### config.mk
export PLATFORM = asap7
export DESIGN_NAME = ir_nec_tx
export DESIGN_NICKNAME = d
export VERILOG_FILES = /design/src/rtl/ir_nec_tx.sv
export SDC_FILE = /design/constraint.sdc
export NUM_CORES = 1
export LEC_CHECK = 0
export BUFFER_PORTS_ARGS = -buffer_cell BUFx2_ASAP7_75t_R
export CORE_AREA = 1 1 13.5 16.2
export CORNER = BC
export DETAILED_ROUTE_END_ITERATION = 6
export DIE_AREA = 0 0 14.5 17.2
export SLEW_MARGIN = 20
export SYNTH_ARGS = -nofsm -noshare
export SYNTH_HDL_FRONTEND = slang
export SYNTH_SLANG_ARGS = --single-unit
### constraint.sdc
# times in ps, capacitances in fF
create_clock -name clk -period 460 [get_ports clk]
set_input_delay 92 -clock clk [delete_from_list [all_inputs] [get_ports clk]]
set_output_delay 92 -clock clk [all_outputs]
set_load 2 [all_outputs]
### src/rtl/ir_nec_tx.sv
// ir_nec_tx: NEC infrared transmitter, serialises {~cmd,cmd,~addr,addr} LSB first on a carrier-modulated LED drive.
// Optional macro IR_NEC_REPEAT_EN: held send emits NEC repeat codes instead of re-sending the full frame.
`default_nettype none
`timescale 1ns/1ps

module ir_nec_tx #(
  parameter int CARRIER_HALF = 658,
  parameter int UNIT_TICKS   = 28125,
  parameter int GAP_UNITS    = 72
) (
  input  logic       clk,
  input  logic       reset,
  input  logic       send,
  input  logic [7:0] addr,
  input  logic [7:0] cmd,
  output logic       busy,
  output logic       done,
  output logic       ir_out
);

  localparam int TW = (UNIT_TICKS > 1) ? $clog2(UNIT_TICKS) : 1;
  localparam int CW = (CARRIER_HALF > 1) ? $clog2(CARRIER_HALF) : 1;
  localparam logic [TW-1:0] TICK_LAST = TW'(UNIT_TICKS - 1);
  localparam logic [CW-1:0] CAR_LAST  = CW'(CARRIER_HALF - 1);
  localparam logic [6:0]    GAP_LEN   = 7'(GAP_UNITS);

  typedef enum logic [3:0] {
    IDLE, LEADER_MARK, LEADER_SPACE, BIT_MARK, BIT_SPACE, STOP_MARK, GAP
`ifdef IR_NEC_REPEAT_EN
    , REP_MARK, REP_SPACE, REP_STOP
`endif
  } state_t;

  state_t      state;
  logic [TW-1:0] tick;
  logic [6:0]  units;
  logic [CW-1:0] car_cnt;
  logic [31:0] shreg;
  logic [5:0]  bit_cnt;
  logic [6:0]  dur;
  logic        is_mark;
  logic        unit_last;

  // Length of the current state in NEC units; a 1 bit carries a 3u space.
  always_comb begin
    dur     = 7'd1;
    is_mark = 1'b0;
    case (state)
      LEADER_MARK:  begin dur = 7'd16; is_mark = 1'b1; end
      LEADER_SPACE: dur = 7'd8;
      BIT_MARK:     is_mark = 1'b1;
      BIT_SPACE:    dur = shreg[0] ? 7'd3 : 7'd1;
      STOP_MARK:    is_mark = 1'b1;
      GAP:          dur = GAP_LEN;
`ifdef IR_NEC_REPEAT_EN
      REP_MARK:     begin dur = 7'd16; is_mark = 1'b1; end
      REP_SPACE:    dur = 7'd4;
      REP_STOP:     is_mark = 1'b1;
`endif
      default:      dur = 7'd1;
    endcase
  end

  assign unit_last = (tick == TICK_LAST) && (units == dur - 7'd1);

  always_ff @(posedge clk or negedge reset) begin
    if (!reset) begin
      state   <= IDLE;
      tick    <= '0;
      units   <= '0;
      car_cnt <= '0;
      shreg   <= '0;
      bit_cnt <= '0;
      busy    <= 1'b0;
      done    <= 1'b0;
      ir_out  <= 1'b0;
    end else begin
      done <= 1'b0;

      if (state != IDLE) begin
        if (unit_last) begin
          tick  <= '0;
          units <= '0;
        end else if (tick == TICK_LAST) begin
          tick  <= '0;
          units <= units + 7'd1;
        end else begin
          tick <= tick + 1'b1;
        end
      end

      // Carrier runs only inside marks; state transitions below override it.
      if (is_mark) begin
        if (car_cnt == CAR_LAST) begin
          car_cnt <= '0;
          ir_out  <= ~ir_out;
        end else begin
          car_cnt <= car_cnt + 1'b1;
        end
      end

      case (state)
        IDLE: begin
          if (send) begin
            shreg   <= {~cmd, cmd, ~addr, addr};
            bit_cnt <= '0;
            busy    <= 1'b1;
            state   <= LEADER_MARK;
            ir_out  <= 1'b1;
            car_cnt <= '0;
          end
        end
        LEADER_MARK: if (unit_last) begin
          state  <= LEADER_SPACE;
          ir_out <= 1'b0;
        end
        LEADER_SPACE: if (unit_last) begin
          state   <= BIT_MARK;
          ir_out  <= 1'b1;
          car_cnt <= '0;
        end
        BIT_MARK: if (unit_last) begin
          state  <= BIT_SPACE;
          ir_out <= 1'b0;
        end
        BIT_SPACE: if (unit_last) begin
          shreg   <= {1'b0, shreg[31:1]};
          bit_cnt <= bit_cnt + 6'd1;
          state   <= (bit_cnt == 6'd31) ? STOP_MARK : BIT_MARK;
          ir_out  <= 1'b1;
          car_cnt <= '0;
        end
        STOP_MARK: if (unit_last) begin
          state  <= GAP;
          ir_out <= 1'b0;
          done   <= 1'b1;
        end
        GAP: if (unit_last) begin
`ifdef IR_NEC_REPEAT_EN
          if (send) begin
            state   <= REP_MARK;
            ir_out  <= 1'b1;
            car_cnt <= '0;
          end else begin
            state <= IDLE;
            busy  <= 1'b0;
          end
`else
          state <= IDLE;
          busy  <= 1'b0;
`endif
        end
`ifdef IR_NEC_REPEAT_EN
        REP_MARK: if (unit_last) begin
          state  <= REP_SPACE;
          ir_out <= 1'b0;
        end
        REP_SPACE: if (unit_last) begin
          state   <= REP_STOP;
          ir_out  <= 1'b1;
          car_cnt <= '0;
        end
        REP_STOP: if (unit_last) begin
          state  <= GAP;
          ir_out <= 1'b0;
          done   <= 1'b1;
        end
`endif
        default: begin
          state  <= IDLE;
          ir_out <= 1'b0;
          busy   <= 1'b0;
          tick   <= '0;
          units  <= '0;
        end
      endcase
    end
  end

endmodule

`default_nettype wire

==> flow_summary_export.csv, run 1 <==
group,metric,value,unit
clock_tree,ctsResizeCount,0,
placement,dp_hpwl,774,um
power,p_int,388,uW
clock_tree,htreeDepth,3,
power,power_leakage,0.0345,uW
routing,vias_per_cell,6.91,
worst_setup_path,cpMaxStageDelayCell,"DFFASRHQNx1",
global_routing,overflow,0,
clock_tree,cts_buffers,9,
final_layout,fillers,889,
hold_path,hold_path.class,"reg -> reg",
placement,portBuffers,21,
global_routing,first_global_vias,4056,
floorplan,die_area,249,sq um
power,switchingPower,197,uW
clock_tree,postCtsSetupRepairBufs,0,
worst_setup_path,worst_setup_path_end_kind,"flip-flop",
clock_tree,clock_sinks,76,
clock_tree,cts_hold_buffers,0,
synth,ys_async_sr_fraction,1.00,
synth,yosys_warnings,1,
worst_setup_path,setup.worst_path.class,"reg -> reg",
power,powerDensity,8160,nW/um^2
final_layout,layout-drive-gt1-share,0.238,
power,seqPwrFrac,0.506,
job,drv_cap,0,
sta,final.setup_skew,3.38,ps
routing,vias,4403,
clock_tree,clk_latency,48,ps
power,p_sw_frac,0.336,
sta,drv_slew,0,
sta,setup_viol,0,
sta,rsz0062_at_grt,"false",
sta,worst-slew-pin-transition,196,ps
final_layout,syn2layout_area_growth,11.6,%
worst_setup_path,worst_ep_arrival_time,363,ps
global_routing,grt_max_degree,58,
final_layout,nets,540,
worst_setup_path,r2r_cells,6,
clock_tree,tritoncts,"built",
synth,syn_inst,440,
floorplan,pin_count,22,
synth,syn-cell-area,64.3,sq um
synth,post_synth.cell_area_avg,0.146,sq um
global_routing,track_usage,0.0579,
sta,relSlewSlack,0.388,
floorplan,die_w,14.5,um
routing,remaining_drc_errors,0,
final_layout,finalNonFillerCells,637,
sta,clock.fmax,3050,MHz
sta,setup_tns,0,ps
synth,synth-seq-cells,76,
final_layout,num_antenna_cells,0,
worst_setup_path,regToRegEndpoint,"shreg[1]",
synth,synthTopCellsByArea,"DFFASRHQNx1, AO221x1, AND3x1",
clock_tree,clk_pin_slew,19,ps
floorplan,die_y,17.2,um
sta,fin_crit,328,ps
worst_setup_path,r2r-start,"state[0]",
routing,ant_nets,0,
worst_setup_path,reg2reg_slack,132,ps
final_layout,register_area,28.8,sq um
power,max-vdd-ir-drop,1.73,mV
floorplan,core,189,sq um
synth,yosysTopAreaCell,"DFFASRHQNx1",
power,p_clk_frac,0.267,
worst_setup_path,cp_max_fo,32,
clock_tree,cts_buffer_depth,2,
global_routing,grt_pass1_wl,1910,um
routing,wirelength,1170,um
routing,wl_per_cell,1.83,um
synth,synth_cell_type_count,37,
worst_setup_path,crit_top_cell,"OR5x1",
synth,seq_area_frac_synth,0.448,
synth,synth_top_area_share,0.448,
placement,placed_cells,622,
worst_setup_path,cpPeakStageDelay,88,ps
placement,gp_congestion,0.546,
floorplan,start_util,0.341,
clock_tree,root_buffer,"BUFx4",
routing,drt_iter0_markers,168,
routing,dr.pass1.iters,4,
synth,synth-main-ff-cell,"DFFASRHQNx1",
worst_setup_path,cp-endpoint,"shreg[1]",
power,power.total,585,uW
floorplan,row_count,56,
worst_setup_path,crit_start,"state[0]",
power,combPwrFrac,0.227,
worst_setup_path,crit_required,495,ps
final_layout,multi_input_area,31.1,sq um
sta,period_share,0.713,
worst_setup_path,crit_chain,"INVx1 > OR5x1 > AND3x1 > OR5x1 > NAND2x2 > OA21x2",
final_layout,final_cell_mix,"DFFASRHQNx1, TIEHIx1, INVx1, AND3x1, AO221x1",
worst_setup_path,crit_path_start_kind,"flip-flop",
run_status,status,"finished clean",
sta,hold_viol,0,
==> kinds of logic after synthesis <==
kind of cell / Yosys count / share of synthesized area
compound gates: 105 / 0.203
flops: 76 / 0.448
buf+inv: 73 / 0.0672
fa+ha+maj: 1 / 0.00204
xor+xnor: 10 / 0.0250
other cells: 1 / 0.000681
simple gates: 174 / 0.254
==> worst min path at each step <==
| stage | start | to | slack (ps) | cells after the start |
|---|---|---|---|---|
| 2_1_floorplan | shreg[31] | shreg[31] | 36 | 1 |
| 3_3_place_gp | shreg[31] | shreg[31] | 37 | 1 |
| 3_5_place_dp | shreg[29] | shreg[29] | 38 | 1 |
| 4_1_cts | shreg[29] | shreg[29] | 38 | 1 |
| 5_1_grt | shreg[14] | shreg[14] | 38 | 1 |
| 6_report | shreg[29] | shreg[29] | 38 | 1 |
==> routing by layer <==
layer / track usage / vias up / wire length, um
M1: - / 1647 / -
M2: 0.135 / 2542 / 466
M3: 0.116 / 189 / 599
M4: 0.0135 / 25 / 76
M5: 0.0182 / 0 / 25
M6: 0 / 0 / 0
M7: 0 / - / 0
==> Yosys cell counts (10+ instances only) <==
master and n:
AND2x2 30, AND3x1 35, AO21x1 15, AO221x1 33, BUFx2 20, DFFASRHQNx1 76, INVx1 44, NAND2x1 24
NOR2x1 15, OA21x2 18, OAI21x1 26, OR3x1 21, OR4x1 10
==> layout make-up <==
type | instances | area share
clock buffer | 10 | 0.0152
clock inverter | 5 | 0.00610
inverter | 44 | 0.0268
multi-input combinational | 290 | 0.433
sequential | 76 | 0.402
tap | 112 | 0.0455
tie | 76 | 0.0463
timing repair buffer | 24 | 0.0250
==> worst max-delay path, delay by kind of cell (launching register included) <==
family          cells  cell delay, ps
compound gates      1              29
buf+inv             1              40
simple gates        4             151
flops               1              88
==> per-stage QoR <==
stage          setup WS (ps)  utilization  area [sq um]  hold slack, ps
2_1_floorplan            209            -          67.5            36.3
3_3_place_gp             145        0.372          70.2            37.3
3_5_place_dp             139        0.372          70.2            37.6
4_1_cts                  135        0.380          71.7            37.6
5_1_grt                  123        0.380          71.7            38.4
6_report                 132        0.380          71.7            37.5
==> power groups by stage <==
stage               sequential (uW)  clock [uW]  combinational [uW]
floorplan                       295           0                 116
global placement                301           0                 131
detailed placement              302           0                 132
finish                          296         157                 133
global route                    299         169                 140
CTS                             296         160                 133
==> state kept, by name (all words and copies together), names as in the netlist <==
register / cells
car_cnt: 10
done: 1
shreg: 32
ir_out: 1
units: 7
tick: 15
state: 3
bit_cnt: 6
busy: 1
No activity file was read; power rests on OpenSTA's default activity.
==> inputs of run 2 (changes only) <==
ABC_AREA = 1   (was not set)
CORE_AREA = 1 1 14.2 17   (was 1 1 13.5 16.2)
DIE_AREA = 0 0 15.2 18   (was 0 0 14.5 17.2)
clock period = 340 ps   (was 460 ps; I/O delays follow)
==> flow_summary_export.csv, run 2 <==
group,metric,value,unit
run_status,status,"finished clean",
power,max-vdd-ir-drop,3.63,mV
worst_setup_path,crit_start,"state[1]",
final_layout,reg_top3,"shreg x32, tick x15, car_cnt x10",
worst_setup_path,crit_top_cell,"NAND2x2",
global_routing,track_usage,0.0577,
clock_tree,root_buffer,"BUFx4",
synth,synth_top_area_share,0.404,
clock_tree,cts_hold_buffers,0,
worst_setup_path,crit_required,375,ps
job,drv_cap,0,
power,power.total,1530,uW
routing,drt_iter0_markers,76,
synth,yosys_warnings,1,
synth,syn_inst,507,
final_layout,syn2layout_area_growth,12.7,%
global_routing,grt_pass1_wl,2040,um
routing,vias,4387,
synth,synth-main-ff-cell,"DFFASRHQNx1",
clock_tree,clk_latency,50,ps
worst_setup_path,crit_chain,"BUFx3 > INVx8 > NAND2x2 > OAI21x1 > XOR2x2 > NOR2x2 > NAND2x2 > NOR2x2 > NAND2x2 > NAND2x2 > INVx8 > OAI21x1",
clock_tree,tritoncts,"built",
floorplan,pin_count,22,
synth,synth-seq-cells,76,
global_routing,overflow,0,
floorplan,core,205,sq um
placement,portBuffers,21,
floorplan,die_area,274,sq um
synth,ys_async_sr_fraction,1.00,
sta,setup_viol,0,
synth,synth_common_cells,"DFFASRHQNx1, INVx1, NOR2x1, OAI21x1, NAND2x1",
final_layout,final_cell_mix,"INVx1, DFFASRHQNx1, TIEHIx1, NOR2x1, OAI21x1",
worst_setup_path,crit_buf_inv,3,
final_layout,regMostFlops,"shreg",
hold_path,min-delay-start,"cmd[3]",
placement,dp_hpwl,870,um
worst_setup_path,crit_path_start_kind,"flip-flop",
power,power_leakage,0.0383,uW
placement,gp_congestion,0.540,
sta,relSlewSlack,0.520,
final_layout,finalInstanceArea,80.4,sq um
clock_tree,cts_buffer_depth,2,
worst_setup_path,cpPeakStageDelay,42,ps
routing,vias_per_cell,6.06,
sta,clock.fmax,3190,MHz
sta,drv_slew,0,
power,powerDensity,19000,nW/um^2
sta,worst-slew-pin-transition,154,ps
final_layout,nets,622,
floorplan,die_y,18,um
floorplan,start_util,0.347,
final_layout,layout-drive-gt1-share,0.158,
worst_setup_path,r2r-start,"state[1]",
clock_tree,clock_sinks,76,
sta,setup_tns,0,ps
floorplan,die_w,15.2,um
placement,placed_area,78.3,sq um
routing,dr.pass1.iters,3,
sta,rsz0062_at_grt,"false",
worst_setup_path,worst_setup_path_end_kind,"flip-flop",
routing,ant_nets,0,
synth,seq_area_frac_synth,0.404,
sta,period_share,0.923,
final_layout,largest_reg_flops,32,
final_layout,num_antenna_cells,0,
worst_setup_path,cpMaxStageDelayCell,"DFFASRHQNx1",
global_routing,grt_max_degree,43,
global_routing,first_global_vias,4321,
sta,timing.hold.ws,37.2,ps
synth,synth_cell_type_count,30,
synth,yosysTopAreaCell,"DFFASRHQNx1",
clock_tree,postCtsSetupRepairBufs,0,
clock_tree,ctsResizeCount,0,
clock_tree,cts_buffers,9,
worst_setup_path,cp_top_family,"simple AND/OR/NAND/NOR gates",
clock_tree,htreeDepth,3,
routing,wl_per_cell,1.66,um
routing,remaining_drc_errors,0,
hold_path,hold_path.class,"in -> reg",
worst_setup_path,worst_ep_arrival_time,349,ps
floorplan,row_count,58,
sta,fin_crit,314,ps
worst_setup_path,cp_max_fo,34,
routing,wirelength,1200,um
synth,synthTopCellsByArea,"DFFASRHQNx1, OAI21x1, NAND3x1",
sta,hold_viol,0,
clock_tree,clk_pin_slew,23,ps
synth,post_synth.cell_area_avg,0.141,sq um
sta,final.setup_skew,3.50,ps
worst_setup_path,setup.worst_path.class,"reg -> reg",
synth,syn-cell-area,71.3,sq um
run 2: area by class of cell:
class	instances	area [sq um]
Clock buffer	9	0.919
Clock inverter	7	1.12
Fill cell	1020	125
Inverter	79	3.67
Multi-Input combinational cell	332	36.5
Sequential cell	76	28.8
Tap cell	116	3.38
Tie cell	76	3.32
Timing Repair Buffer	29	2.64
run 2: layer usage:
| layer | up-vias | global-route usage | wire (um) |
|---|---|---|---|
| M1 | 1736 | - | - |
| M2 | 2481 | 0.126 | 456 |
| M3 | 145 | 0.122 | 645 |
| M4 | 25 | 0.0132 | 64 |
| M5 | 0 | 0.0207 | 33 |
| M6 | 0 | 0 | 0 |
| M7 | - | 0 | 0 |
run 2: logic make-up (layout without fill, tap and decap cells):
| kind of cell | Yosys count | count (layout) | share of synthesized area |
|---|---|---|---|
| simple gates | 204 | 204 | 0.304 |
| compound gates | 114 | 114 | 0.176 |
| buf+inv | 98 | 124 | 0.0836 |
| flops | 76 | 76 | 0.404 |
| xor+xnor | 14 | 14 | 0.0317 |
| other cells | 1 | 76 | 0.000613 |
run 2: final timing paths:
path,endpoint,slack [ps],cells after the start
worst max-delay path,shreg[14],26,12
worst min-delay path,shreg[27],37,4
worst max register to register,shreg[14],26,12
worst min register to register,busy,38,1
max in group asynchronous,ir_out,228,2
min in group asynchronous,shreg[18],39,1
run 2: power by group:
part	switching [uW]	internal, uW
combinational	484	296
clock	143	79.9
sequential	80.5	446
run 2: worst min-delay path: stages:
cell and delay (ps):
BUFx2 10, NOR2x1 9, AOI21x1 8, OAI21x1 7
run 2: stage by stage:
step            util  cells  worst slack, ps
2_1_floorplan      -    582             73.5
3_3_place_gp   0.381    708             38.8
3_5_place_dp   0.381    708             34.8
4_1_cts        0.391    724             32.6
5_1_grt        0.391    724             19.9
6_report       0.391    724             26.2
==> inputs of run 3 (changes only) <==
PLACE_DENSITY_LB_ADDON = 0.25   (was not set)
==> flow_summary_export.csv, run 3 (same netlist as run 2, synthesis figures left out) <==
group,metric,value,unit
clock_tree,clock_sinks,76,
worst_setup_path,worst_ep_arrival_time,343,ps
routing,vias_per_cell,6.07,
sta,setup_viol,0,
sta,fin_crit,309,ps
final_layout,finalNonFillerCells,723,
clock_tree,cts_buffer_depth,2,
worst_setup_path,reg2reg_slack,31,ps
clock_tree,tritoncts,"built",
routing,wl_m3,628,um
worst_setup_path,cp_top_family,"simple AND/OR/NAND/NOR gates",
clock_tree,clk_pin_slew,21,ps
clock_tree,htreeDepth,3,
routing,dr.pass1.iters,3,
sta,drv_slew,0,
worst_setup_path,cp_max_fo,13,
final_layout,finalInstanceArea,79.9,sq um
sta,setup_tns,0,ps
sta,final.setup_skew,3.43,ps
placement,placed_cells,707,
clock_tree,cts_hold_buffers,0,
placement,placed_area,78.0,sq um
worst_setup_path,worst_setup_path_end_kind,"flip-flop",
clock_tree,ctsResizeCount,0,
routing,wl_m2,513,um
worst_setup_path,r2r-start,"state[1]",
routing,drt_iter0_markers,88,
final_layout,largest_reg_flops,32,
sta,worst-slew-pin-transition,152,ps
global_routing,grt_pass1_wl,2030,um
placement,gp_congestion,0.529,
routing,remaining_drc_errors,0,
sta,period_share,0.908,
worst_setup_path,setup.worst_path.class,"reg -> reg",
routing,wl_m4,48,um
final_layout,syn2layout_area_growth,12.0,%
clock_tree,postCtsSetupRepairBufs,0,
job,drv_cap,0,
sta,rsz0062_at_grt,"false",
global_routing,first_global_vias,4326,
final_layout,final_cell_mix,"INVx1, DFFASRHQNx1, TIEHIx1, NOR2x1, OAI21x1",
worst_setup_path,crit_required,375,ps
final_layout,reg_top3,"shreg x32, tick x15, car_cnt x10",
clock_tree,cts_buffers,9,
worst_setup_path,regToRegEndpoint,"units[4]",
global_routing,overflow,0,
floorplan,die_area,274,sq um
sta,setup_slack,31.4,ps
hold_path,hold_path.class,"in -> async",
power,power_leakage,0.0374,uW
worst_setup_path,crit_path_start_kind,"flip-flop",
power,powerDensity,19200,nW/um^2
worst_setup_path,cpPeakStageDelay,80,ps
floorplan,die_w,15.2,um
worst_setup_path,crit_chain,"NOR2x2 > AND2x2 > INVx1 > OAI21x1 > INVx1 > NOR2x1 > NOR2x1",
worst_setup_path,r2r_cells,7,
final_layout,layout-drive-gt1-share,0.157,
global_routing,grt_max_degree,40,
global_routing,track_usage,0.0571,
routing,wirelength,1220,um
worst_setup_path,cpMaxStageDelayCell,"DFFASRHQNx1",
final_layout,regMostFlops,"shreg",
final_layout,nets,621,
final_layout,num_antenna_cells,0,
floorplan,die_y,18,um
floorplan,pin_count,22,
worst_setup_path,crit_buf_inv,2,
floorplan,row_count,58,
run_status,status,"finished clean",
floorplan,core,205,sq um
routing,wl_per_cell,1.69,um
floorplan,start_util,0.347,
sta,hold_viol,0,
clock_tree,root_buffer,"BUFx4",
routing,vias,4392,
sta,relSlewSlack,0.524,
sta,clock.fmax,3240,MHz
placement,dp_slack,36.3,ps
placement,dp_hpwl,863,um
clock_tree,clk_latency,49,ps
routing,ant_nets,0,
placement,portBuffers,21,
sta,timing.hold.ws,33.8,ps
power,max-vdd-ir-drop,3.59,mV
==> run 3: cell count changes in the layout (fill, tap and decap cells not counted), sizes merged <==
cell / previous run / this run
CKINVDC: 2 / 1
==> run 3: worst max-delay path by stage <==
stage	start	end	slack (ps)	cells after the start
floorplan	state[0]	shreg[0]	73	12
detailed placement	state[1]	units[4]	36	7
global route	state[1]	units[4]	21	7
global placement	state[1]	units[1]	37	7
finish	state[1]	units[4]	31	7
CTS	state[1]	units[4]	32	7
==> run 3: where the power goes <==
group	switching (uW)	internal (uW)
clock network	136	95.5
logic	471	295
registers	92.6	446
total	699	836
==> run 3: area by class of cell <==
cell class	count	area, sq um
fill	1042	126
tie	76	3.32
sequential	76	28.8
multi-input combinational	332	36.5
clock inverter	6	0.758
clock buffer	10	1.15
tap	116	3.38
timing repair buffer	28	2.26
inverter	79	3.67
==> run 3: per-layer routing <==
layer	GRT usage	part of all wire	vias up
M3	0.118	0.51	90
M1	-	-	1735
M4	0.0153	0.039	27
M2	0.129	0.42	2540
M7	0	0	-
M5	0.0174	0.025	0
M6	0	0	0
==> run 3: per-stage QoR <==
| stage | power (uW) | utilization |
|---|---|---|
| after floorplan | 1270 | - |
| after global placement | 1310 | 0.379 |
| after detailed placement | 1320 | 0.379 |
| after CTS | 1550 | 0.389 |
| after global routing | 1600 | 0.389 |
| final | 1540 | 0.389 |
